`src/rtl/kpg_subtractor_pipe.sv`:
```
// Three-stage elastic unsigned subtractor: a - b - bin computed as a + ~b + ~bin
// through a KPG parallel-prefix carry network (in-group prefix, then cross-group).
module kpg_subtractor_pipe #(
  parameter int WIDTH = 64
) (
  input  logic             clk,
  input  logic             rst,
  input  logic             in_valid,
  output logic             in_ready,
  input  logic [WIDTH-1:0] a,
  input  logic [WIDTH-1:0] b,
  input  logic             bin,
  output logic             out_valid,
  input  logic             out_ready,
  output logic [WIDTH-1:0] diff,
  output logic             bout,
  output logic             zero,
  output logic             eq
);
  localparam int NG = WIDTH / 8;

  logic r_v1, r_v2, r_v3;
  logic w_rdy1, w_rdy2, w_rdy3;

  logic [WIDTH-1:0] r_s1_a, r_s1_b;
  logic             r_s1_bin;

  logic [WIDTH-1:0] r_s2_ig, r_s2_ip, r_s2_bp;
  logic             r_s2_cin;

  logic [WIDTH-1:0] r_diff;
  logic             r_bout, r_zero, r_eq;

  assign w_rdy3 = !r_v3 || out_ready;
  assign w_rdy2 = !r_v2 || w_rdy3;
  assign w_rdy1 = !r_v1 || w_rdy2;

  // Per-bit KPG of a[i] and ~b[i], encoded as (generate, propagate); kill = neither.
  logic [WIDTH-1:0] w_bg, w_bp;
  assign w_bg = r_s1_a & ~r_s1_b;
  assign w_bp = r_s1_a ^ ~r_s1_b;

  // Spans 1, 2, 4 inside each byte; descending order keeps the lower operand unmodified.
  logic [WIDTH-1:0] w_ig, w_ip;
  always_comb begin
    w_ig = w_bg;
    w_ip = w_bp;
    for (int s = 1; s < 8; s = s * 2) begin
      for (int gi = 0; gi < NG; gi++) begin
        for (int j = 7; j >= s; j--) begin
          w_ig[gi*8+j] = w_ig[gi*8+j] | (w_ip[gi*8+j] & w_ig[gi*8+j-s]);
          w_ip[gi*8+j] = w_ip[gi*8+j] & w_ip[gi*8+j-s];
        end
      end
    end
  end

  // Cross-group prefix: element 0 is the carry-in, element j+1 is byte j.
  logic [NG:0]      w_xg, w_xp;
  logic [WIDTH-1:0] w_carry, w_diff;
  always_comb begin
    w_xg    = '0;
    w_xp    = '0;
    w_carry = '0;
    w_xg[0] = r_s2_cin;
    for (int gi = 0; gi < NG; gi++) begin
      w_xg[gi+1] = r_s2_ig[gi*8+7];
      w_xp[gi+1] = r_s2_ip[gi*8+7];
    end
    for (int s = 1; s < NG + 1; s = s * 2) begin
      for (int j = NG; j >= s; j--) begin
        w_xg[j] = w_xg[j] | (w_xp[j] & w_xg[j-s]);
        w_xp[j] = w_xp[j] & w_xp[j-s];
      end
    end
    for (int gi = 0; gi < NG; gi++) begin
      w_carry[gi*8] = w_xg[gi];
      for (int k = 1; k < 8; k++)
        w_carry[gi*8+k] = r_s2_ig[gi*8+k-1] | (r_s2_ip[gi*8+k-1] & w_xg[gi]);
    end
    w_diff = r_s2_bp ^ w_carry;
  end

  always_ff @(posedge clk or posedge rst) begin
    if (rst) begin
      r_v1     <= 1'b0;
      r_v2     <= 1'b0;
      r_v3     <= 1'b0;
      r_s1_a   <= '0;
      r_s1_b   <= '0;
      r_s1_bin <= 1'b0;
      r_s2_ig  <= '0;
      r_s2_ip  <= '0;
      r_s2_bp  <= '0;
      r_s2_cin <= 1'b0;
      r_diff   <= '0;
      r_bout   <= 1'b0;
      r_zero   <= 1'b0;
      r_eq     <= 1'b0;
    end else begin
      if (w_rdy1) begin
        r_v1 <= in_valid;
        if (in_valid) begin
          r_s1_a   <= a;
          r_s1_b   <= b;
          r_s1_bin <= bin;
        end
      end
      if (w_rdy2) begin
        r_v2 <= r_v1;
        if (r_v1) begin
          r_s2_ig  <= w_ig;
          r_s2_ip  <= w_ip;
          r_s2_bp  <= w_bp;
          r_s2_cin <= ~r_s1_bin;
        end
      end
      if (w_rdy3) begin
        r_v3 <= r_v2;
        if (r_v2) begin
          r_diff <= w_diff;
          r_bout <= ~w_xg[NG];
          r_zero <= ~|w_diff;
          r_eq   <= &r_s2_bp;
        end
      end
    end
  end

  assign in_ready  = w_rdy1 & ~rst;
  assign out_valid = r_v3;
  assign diff      = r_diff;
  assign bout      = r_bout;
  assign zero      = r_zero;
  assign eq        = r_eq;

endmodule

```
`config.mk`:
```
export PLATFORM = asap7
export DESIGN_NAME = kpg_subtractor_pipe
export DESIGN_NICKNAME = d
export VERILOG_FILES = /design/src/rtl/kpg_subtractor_pipe.sv
export SDC_FILE = /design/constraint.sdc
export NUM_CORES = 1
export LEC_CHECK = 0
export BUFFER_PORTS_ARGS = -buffer_cell BUFx4_ASAP7_75t_R
export CAP_MARGIN = 20
export CORE_MARGIN = 1
export CORE_UTILIZATION = 55
export CORNER = BC
export CTS_BUF_LIST = BUFx4_ASAP7_75t_R BUFx8_ASAP7_75t_R
export DETAILED_ROUTE_END_ITERATION = 10
export PLACE_DENSITY = 0.73
export SKIP_LAST_GASP = 1
export SLEW_MARGIN = 30
export SYNTH_ARGS = -nofsm -noshare
export SYNTH_HDL_FRONTEND = slang
export SYNTH_SLANG_ARGS = --single-unit
```
`constraint.sdc`:
```
# times in ps, capacitances in fF
create_clock -name clk -period 2180 [get_ports clk]
set_input_delay 545 -clock clk [delete_from_list [all_inputs] [get_ports clk]]
set_output_delay 545 -clock clk [all_outputs]
set_load 10 [all_outputs]
```
==> metrics.txt, run 1 <==
Via density 7.21; Die W 24.5 um; grt total ovfl 0; synth warn 1; Starting DRT DRC Count 408; # DRC 0; largest net degree at the start of global routing 134; Cell Rows 82; Root Buffer BUFx8; final setup margin 988 ps; Setup violations, final 0; Worst EP arrival 647 ps; Avg Cell Area, Syn 0.158 um^2; ANT nets after route 0; # IOs 202; die area 598 um^2; worst reg2reg setup slack 1764 ps; port buffer count 201; Avg WL per Cell 2.29 um; final period utilization 0.547; hpwl dp 4.24 mm; grt peak-use layer M2; Synth-to-Final Area Change 18.4%; Slowest-stage cell, CP OR3x1; commonest cells after routing, fill and taps aside DFFASRHQNx1, TIEHIx1, OA21x2, NAND2x1, BUFx4; utilization after layout 0.662; 1st-pass router iterations 4; CP bufs+invs 2; RSZ-0062 raised after global routing no; setup bufs post-CTS 0; min cycle time layout 1192 ps; Starting Density 0.559; Most used DFF post-synth DFFASRHQNx1; launch point of the worst reg-to-reg path r_v1; Hold Fails Final Rpt 0; Cells after Synth 1752; WP data required 1635 ps; Setup TNS Final 0 ps; Slew HR 0.316; clock skew 4.04 ps; fmax 839 MHz; M3 Track Usage GR 0.221; GR M2 Demand/Resource 0.296; Hold Startpoint r_s2_ip[34]; CTS buffer count 44; CTS resizes 0; mapped cell area 277 um^2; Hold Path Class flip-flop to flip-flop; vias in the first global route 16200; # Max-Cap Violations 0; Post-CTS Hold Fix Bufs 0; Synth Register Bits 384; Die H 24.5 um; Layout Nets 2446; FILL cells 2542; RR Endpoint r_s1_a[14]; global-route wire length before repair 8.81 mm; hold slack 37.9 ps; Clock Sinks 384; crit-path max FO 3; worst-margin pin slew 219 ps; CORE AREA 496 um^2; CP delay by family, top simple AND/OR/NAND/NOR gates; status finished, final reports clean; Routability Congestion 0.576; layout cell share with drive strength beyond 1 0.347; clock tree buffer depth 3; CP endpoint kind output port; CTS tree built; P per Cell Area 3300 nW/um^2; max-slew violation count 0; Critical Setup Path Class input pin to output port; synth unique cells 37; Worst path max stage delay 31 ps; Peak supply drop 1.15 mV; pre-CTS setup slack 987 ps; crit-path cells BUFx4 > OR3x1 > NOR2x1 > NOR2x1 > BUFx4; clock slew at reported path FFs 11 ps; via count 18100; Post-Route WL 5.74 mm; Ant. Diodes 0; Worst path depth 5; worst skew pair latency 65 ps; Reg2Reg Depth 6; register area share after synthesis 0.525; CTS H-tree depth 2; Setup crit start kind input pin; WHS Endpoint r_s2_ip[34]; Total GRT Usage 0.116; hold-critical path depth 1; post-synthesis async set-or-reset flop share 1.00; Pleak 165 nW; M4 GRT Util 0.0358
[power breakdown]
part / switching [mW] / internal, mW
sequential: 0.0600 / 0.332
combinational: 0.247 / 0.221
clock: 0.0929 / 0.131
[cell families after synthesis]
group                    Yosys count  synth area share
buffers and inverters            256            0.0503
flip-flops                       384             0.525
other                              1          0.000158
adder cells (fa/ha/maj)           39            0.0184
AND/OR/NAND/NOR                  463             0.150
AO/OA/AOI/OAI                    485             0.185
XOR/XNOR                         124            0.0717
[worst max path at each step]
stage | start | end | slack [ps]
after global placement | out_ready | in_ready | 987
after global routing | out_ready | in_ready | 984
after detailed placement | out_ready | in_ready | 987
after CTS | out_ready | in_ready | 987
final | out_ready | in_ready | 988
after floorplan | rst | bout | 898
[metrics by stage]
stage / area, um^2 / total power [mW] / cells
floorplan: 294 / 0.774 / 2135
global placement: 314 / 0.857 / 2423
detailed placement: 315 / 0.862 / 2426
CTS: 327 / 1.08 / 2499
global route: 328 / 1.11 / 2504
finish: 328 / 1.08 / 2504
[synthesized netlist by cell type, types with 10 or more instances]
cell / n / area [um^2]
XOR2x2: 27 / 4.33
AND3x1: 18 / 1.57
OAI21x1: 55 / 6.42
BUFx2: 83 / 6.05
DFFASRHQNx1: 384 / 146
NOR2x1: 81 / 7.09
OR3x1: 52 / 4.55
NAND2x1: 231 / 20.2
MAJx2: 39 / 5.12
INVx1: 169 / 7.39
OA211x2: 18 / 2.10
OR2x2: 21 / 1.84
XNOR2x2: 96 / 15.4
OR4x1: 10 / 1.02
OA21x2: 282 / 28.8
AND4x1: 12 / 1.22
AND2x2: 25 / 2.19
OAI22x1: 13 / 1.90
AO21x1: 84 / 7.35
[per-layer routing]
layer | vias up | wire [um]
M1 | 6514 | -
M2 | 10200 | 2150
M3 | 1198 | 2700
M4 | 164 | 714
M5 | 0 | 177
M6 | 0 | 0
M7 | - | 0
[worst register-to-register path: stages, from the launching register on]
cell,delay (ps)
DFFASRHQNx1,44
BUFx3,42
OAI21x1,81
BUFx6f,52
BUFx16f,70
NAND2x1,94
OA21x2,20
[flip-flops by register name, summed over array words and instances, names as in the netlist]
name and cells:
r_s1_b 64, r_s1_a 64, out_valid 1, r_s1_bin 1
zero 1, r_s2_ig 64, r_s2_cin 1, r_s2_ip 64
r_v2 1, eq 1, bout 1, diff 64
r_v1 1, r_s2_bp 56
[cell type report]
type | count | area, um^2 | share of cell area
Clock buffer | 68 | 11.2 | 0.0340
Clock inverter | 5 | 0.335 | 0.00102
Inverter | 169 | 7.42 | 0.0226
Multi-Input combinational cell | 1111 | 118 | 0.359
Sequential cell | 384 | 146 | 0.443
Tap cell | 164 | 4.78 | 0.0146
Tie cell | 384 | 16.8 | 0.0512
Timing Repair Buffer | 219 | 24.3 | 0.0740
Power figures use the tool's default switching activity.
==> run 2, diff against run 1 <==
--- a/config.mk
+++ b/config.mk
@@ -12,7 +12,7 @@
 export CORNER = BC
 export CTS_BUF_LIST = BUFx4_ASAP7_75t_R BUFx8_ASAP7_75t_R
 export DETAILED_ROUTE_END_ITERATION = 10
-export PLACE_DENSITY = 0.73
+export PLACE_DENSITY = 0.76
 export SKIP_LAST_GASP = 1
 export SLEW_MARGIN = 30
 export SYNTH_ARGS = -nofsm -noshare
==> constraint.sdc (replaced) <==
# times in ps, capacitances in fF
create_clock -name clk -period 950 [get_ports clk]
set_input_delay 237.5 -clock clk [delete_from_list [all_inputs] [get_ports clk]]
set_output_delay 237.5 -clock clk [all_outputs]
set_load 10 [all_outputs]
==> metrics.txt, run 2 (same netlist as run 1, synthesis figures left out) <==
largest net degree at the start of global routing 116 (-13%); Worst EP arrival 341 ps (-307 ps); cell count after placement 2432 (+0.25%); # IOs 202 (unchanged); max-slew violation count 0 (unchanged); Post-CTS Hold Fix Bufs 0 (unchanged); hold slack 38.0 ps (+0.0927 ps); Cell Rows 82 (unchanged); sw frac 0.369 (about the same); fmax 1730 MHz; Clock Sinks 384 (unchanged); Pleak 165 nW (+0.19%); status finished, final reports clean; Peak supply drop 2.53 mV (+120%); Avg WL per Cell 2.30 um (+0.29%); ANT nets after route 0 (unchanged); clock slew at reported path FFs 11 ps (about the same); commonest cells after routing, fill and taps aside DFFASRHQNx1, TIEHIx1, OA21x2, NAND2x1, BUFx4; Root Buffer BUFx8; Hold Fails Final Rpt 0 (unchanged); CP delay by family, top simple AND/OR/NAND/NOR gates; CTS H-tree depth 2 (unchanged); port buffer count 201 (unchanged); hpwl dp 4.29 mm (+1.1%); worst reg2reg setup slack 601 ps (-1163 ps); final period utilization 0.608; worst skew pair latency 65 ps (about the same); Hold Startpoint r_s2_ip[19]; Setup crit start kind input pin; Clock Power Share 0.209 (+0.002); WL M4 762 um (+6.7%); CP bufs+invs 2 (unchanged); setup bufs post-CTS 0 (unchanged); # Max-Cap Violations 0 (unchanged); Slowest-stage cell, CP OR3x1; Slew HR 0.226 (-0.0896); via count 18300 (+1.2%); crit-path max FO 3 (unchanged); pre-CTS setup slack 372 ps (-614 ps); worst-margin pin slew 248 ps (+28.7 ps); Layout Nets 2451 (+0.20%); Finished Cell Area 329 um^2 (+0.17%); P per Cell Area 7580 nW/um^2 (+130%); Power Total 2.49 mW (+130%); die area 598 um^2 (unchanged); Critical Setup Path Class input pin to output port; DP Area 316 um^2 (+0.22%); Routability Congestion 0.581 (+0.78%); clock tree buffer depth 3 (unchanged); M2 wire length 2.16 mm (+0.47%); CTS buffer count 44 (unchanged); Reg2Reg Depth 7 (+1); RSZ-0062 raised after global routing no; Worst path max stage delay 30 ps (-2 ps); layout cell share with drive strength beyond 1 0.349 (+0.00195); hold-critical path depth 1 (unchanged); utilization after layout 0.663 (+0.00112); Layout Cells excl Fill 2511 (+0.28%); Setup TNS Final 0 ps (unchanged); Die W 24.5 um (unchanged); Via density 7.28 (+0.90%); Starting Density 0.559 (unchanged); WHS Endpoint r_s2_ip[19]; net switching power 0.919 mW (+130%); clock skew 4.47 ps (+0.421 ps); CTS tree built; Hold Path Class flip-flop to flip-flop; combinational power share 0.430 (-0.002); Synth-to-Final Area Change 18.6%; Die H 24.5 um (unchanged); CORE AREA 496 um^2 (unchanged); Starting DRT DRC Count 488 (+20%); routed wl M3 2.66 mm (-1.6%); WP data required 713 ps (-922 ps); CTS resizes 0 (unchanged); crit-path cells BUFx4 > OR3x1 > NOR2x1 > NOR2x1 > BUFx4; RR Endpoint r_s2_ip[1]; global-route wire length before repair 8.84 mm (+0.41%); Ant. Diodes 0 (unchanged); Post-Route WL 5.77 mm (+0.57%); final setup margin 372 ps (-616 ps); FILL cells 2560 (+0.71%); Reg power frac 0.361 (about the same); # DRC 0 (unchanged); Power Internal 1.57 mW (+130%); Total GRT Usage 0.117 (+0.000399); grt total ovfl 0 (unchanged); CP endpoint kind output port; Setup violations, final 0 (unchanged); vias in the first global route 16200 (-0.086%); launch point of the worst reg-to-reg path out_valid; min cycle time layout 578 ps; 1st-pass router iterations 4 (unchanged)
run 2: how the worst max path moves through the flow:
stage / from / endpoint / slack, ps / cells past startpoint
3_3_place_gp: out_ready / r_s2_ig[7] / 369 / 7
2_1_floorplan: rst / bout / 347 / 1
4_1_cts: out_ready / in_ready / 372 / 5
6_report: out_ready / in_ready / 372 / 5
5_1_grt: out_ready / in_ready / 369 / 5
3_5_place_dp: out_ready / in_ready / 372 / 5
run 2: power groups by stage:
stage	logic [mW]	clock network [mW]	registers [mW]
6_report	1.07	0.520	0.901
5_1_grt	1.11	0.540	0.910
4_1_cts	1.07	0.522	0.901
3_5_place_dp	1.07	0	0.912
3_3_place_gp	1.06	0	0.910
2_1_floorplan	0.870	0	0.896
run 2: layout make-up:
class / count / area, um^2 / share of cell area
inverter: 169 / 7.46 / 0.0227
clock buffer: 70 / 11.4 / 0.0346
multi-input combinational: 1111 / 118 / 0.359
timing repair buffer: 224 / 24.6 / 0.0749
clock inverter: 5 / 0.321 / 0.000975
sequential: 384 / 146 / 0.443
tap: 164 / 4.78 / 0.0145
tie: 384 / 16.8 / 0.0511
run 2: per-layer routing:
| metal | track usage | part of all wire | up-vias |
|---|---|---|---|
| M1 | - | - | 6525 |
| M2 | 0.300 | 0.37 | 10300 |
| M3 | 0.220 | 0.46 | 1306 |
| M4 | 0.0310 | 0.13 | 164 |
| M7 | 0 | 0 | - |
| M5 | 0.0281 | 0.034 | 0 |
| M6 | 0 | 0 | 0 |
==> run 3, diff against run 2 <==
--- a/config.mk
+++ b/config.mk
@@ -5,6 +5,7 @@
 export SDC_FILE = /design/constraint.sdc
 export NUM_CORES = 1
 export LEC_CHECK = 0
+export ABC_AREA = 1
 export BUFFER_PORTS_ARGS = -buffer_cell BUFx4_ASAP7_75t_R
 export CAP_MARGIN = 20
 export CORE_MARGIN = 1
==> constraint.sdc (replaced) <==
# times in ps, capacitances in fF
create_clock -name clk -period 480 [get_ports clk]
set_input_delay 120 -clock clk [delete_from_list [all_inputs] [get_ports clk]]
set_output_delay 120 -clock clk [all_outputs]
set_load 10 [all_outputs]
==> metrics.txt, run 3 <==
CTS H-tree depth 2 (unchanged); hpwl dp 4.28 mm (-0.26%); crit-path max FO 4 (+1); # Max-Cap Violations 0 (unchanged); Slowest-stage cell, CP AND3x1; final period utilization 0.738; Power Total 4.96 mW (+99%); WP data required 360 ps (-353 ps); global-route wire length before repair 8.93 mm (+0.93%); cell accounting for the most synthesized area DFFASRHQNx1; hold-critical path depth 1 (unchanged); Setup crit start kind input pin; clock slew at reported path FFs 12 ps (about the same); most frequent cell after synthesis DFFASRHQNx1; CTS tree built; # IOs 202 (unchanged); Setup TNS Final 0 ps (unchanged); Worst path max stage delay 27 ps (-2 ps); CP delay by family, top buffers and inverters; Critical Setup Path Class input pin to output port; Cells after Synth 1912 (+9.1%); Reg2Reg Depth 11 (+4); Synth Register Bits 384 (unchanged); status finished, final reports clean; post-synthesis async set-or-reset flop share 1.00 (unchanged); Hold Fails Final Rpt 0 (unchanged); Setup violations, final 0 (unchanged); Via density 6.93 (-4.8%); CP bufs+invs 4 (+2); # DRC 0 (unchanged); CP endpoint kind output port; Hold Startpoint r_s2_ip[20]; synth unique cells 29 (-22%); vias in the first global route 17000 (+4.7%); fmax 2820 MHz; die area 606 um^2 (+1.4%); via count 18600 (+2.0%); Root Buffer BUFx8; crit-path cells BUFx4 > INVx1 > AND3x1 > INVx1 > OA21x2 > BUFx4; worst reg2reg setup slack 161 ps (-440 ps); Post-Route WL 5.70 mm (-1.3%); Synth-to-Final Area Change 18.6% (about the same); Die W 24.6 um (+0.68%); CTS buffer count 44 (unchanged); port buffer count 201 (unchanged); CORE AREA 506 um^2 (+2.0%); P per Cell Area 14800 nW/um^2 (+96%); mapped cell area 282 um^2 (+1.5%); Layout Nets 2623 (+7.0%); cell count after placement 2608 (+7.2%); Clock Sinks 384 (unchanged); register area share after synthesis 0.517 (-0.00766); Cell Rows 83 (+1.2%); worst skew pair latency 65 ps (about the same); hold slack 38.9 ps (+0.854 ps); synth warn 1 (unchanged); max-slew violation count 0 (unchanged); RR Endpoint zero; Avg Cell Area, Syn 0.147 um^2 (-7.0%); post-synth top area share 0.517 (-0.00766); largest net degree at the start of global routing 133 (+15%); Ant. Diodes 0 (unchanged); Die H 24.6 um (+0.68%); clock skew 4.45 ps (-0.0196 ps); Starting DRT DRC Count 521 (+6.8%); Avg WL per Cell 2.12 um (-7.9%); worst-margin pin slew 155 ps (-92.4 ps); Slew HR 0.515 (+0.289); WHS Endpoint r_s2_ip[20]; Peak supply drop 5.51 mV (+120%); RSZ-0062 raised after global routing no; ANT nets after route 0 (unchanged); Pleak 156 nW (-5.7%); Routability Congestion 0.605 (+4.2%); synth cell count leaders DFFASRHQNx1, NOR2x1, AO21x1, INVx1, NAND2x1; Worst EP arrival 234 ps (-107 ps); Most used DFF post-synth DFFASRHQNx1; Hold Path Class flip-flop to flip-flop; utilization after layout 0.660 (-0.00266); CTS resizes 0 (unchanged); Layout Cells excl Fill 2690 (+7.1%); Total GRT Usage 0.113 (-0.00367); launch point of the worst reg-to-reg path r_s2_cin; layout cell share with drive strength beyond 1 0.217 (-0.133); clock tree buffer depth 3 (unchanged); grt total ovfl 0 (unchanged); commonest cells after routing, fill and taps aside DFFASRHQNx1, TIEHIx1, NOR2x1, AO21x1, INVx1; min cycle time layout 354 ps; setup bufs post-CTS 0 (unchanged); largest cells by area after synthesis DFFASRHQNx1, NOR2x1, AO21x1, INVx1, XNOR2x2; 1st-pass router iterations 4 (unchanged); Post-CTS Hold Fix Bufs 0 (unchanged); Starting Density 0.557 (-0.00258)
run 3: cell count changes after synthesis, moves of 15 or more:
cell	delta
AO32x1	+25
AO21x1	+259
OR3x1	-52
XNOR2x2	-29
OA21x2	-241
AND2x2	+30
MAJx2	-19
OR2x2	-18
INVx1	+95
OAI21x1	-17
AOI21x1	+24
NAND2x1	-151
XOR2x2	+15
NOR2x1	+279
run 3: worst max path at each step:
stage	from	slack, ps	cells after the start	endpoint
2_1_floorplan	rst	18	2	in_ready
3_3_place_gp	out_ready	122	8	r_s2_ip[23]
3_5_place_dp	out_ready	119	8	r_s2_ip[23]
4_1_cts	out_ready	126	6	in_ready
5_1_grt	out_ready	123	6	in_ready
6_report	out_ready	126	6	in_ready
run 3: layout make-up:
class | instances | area, um^2
Sequential cell | 384 | 146
Multi-Input combinational cell | 1182 | 119
Clock buffer | 76 | 12.4
Tie cell | 384 | 16.8
Inverter | 264 | 11.7
Fill cell | 2639 | 172
Clock inverter | 4 | 0.262
Tap cell | 166 | 4.84
Timing Repair Buffer | 230 | 23.9
run 3: cells by family (layout without fill, tap and decap cells):
logic type	count (synthesis)	in the layout	synth area share
AOI/OAI and AO/OA	505	505	0.174
xor gates and xnor gates	109	109	0.0621
adders and majority gates	20	20	0.00932
buffers and inverters	345	574	0.0621
DFF	384	384	0.517
other	1	384	0.000155
and+or+nand+nor	548	548	0.176
run 3: metrics by stage:
stage,area [um^2],setup slack (ps)
final,334,126
after global routing,334,123
after CTS,333,126
after detailed placement,321,119
after global placement,321,122
after floorplan,298,18.3
run 3: metal layers:
metal / routed length (um) / GRT usage
M4: 626 / 0.0231
M5: 206 / 0.0308
M3: 2670 / 0.217
M2: 2190 / 0.289
M6: 0 / 0
M7: 0 / 0
run 3: power by group:
group,total [mW],switching (mW),internal [mW]
logic,2.13,1.20,0.932
clock network,1.09,0.431,0.659
registers,1.74,0.281,1.46
run 3: worst register-to-register path, delay by kind of cell, from the launching register on:
kind / cells / stage delay, ps
xor+xnor: 1 / 42
buf+inv: 1 / 26
simple gates: 5 / 48
flops: 1 / 38
compound gates: 4 / 151
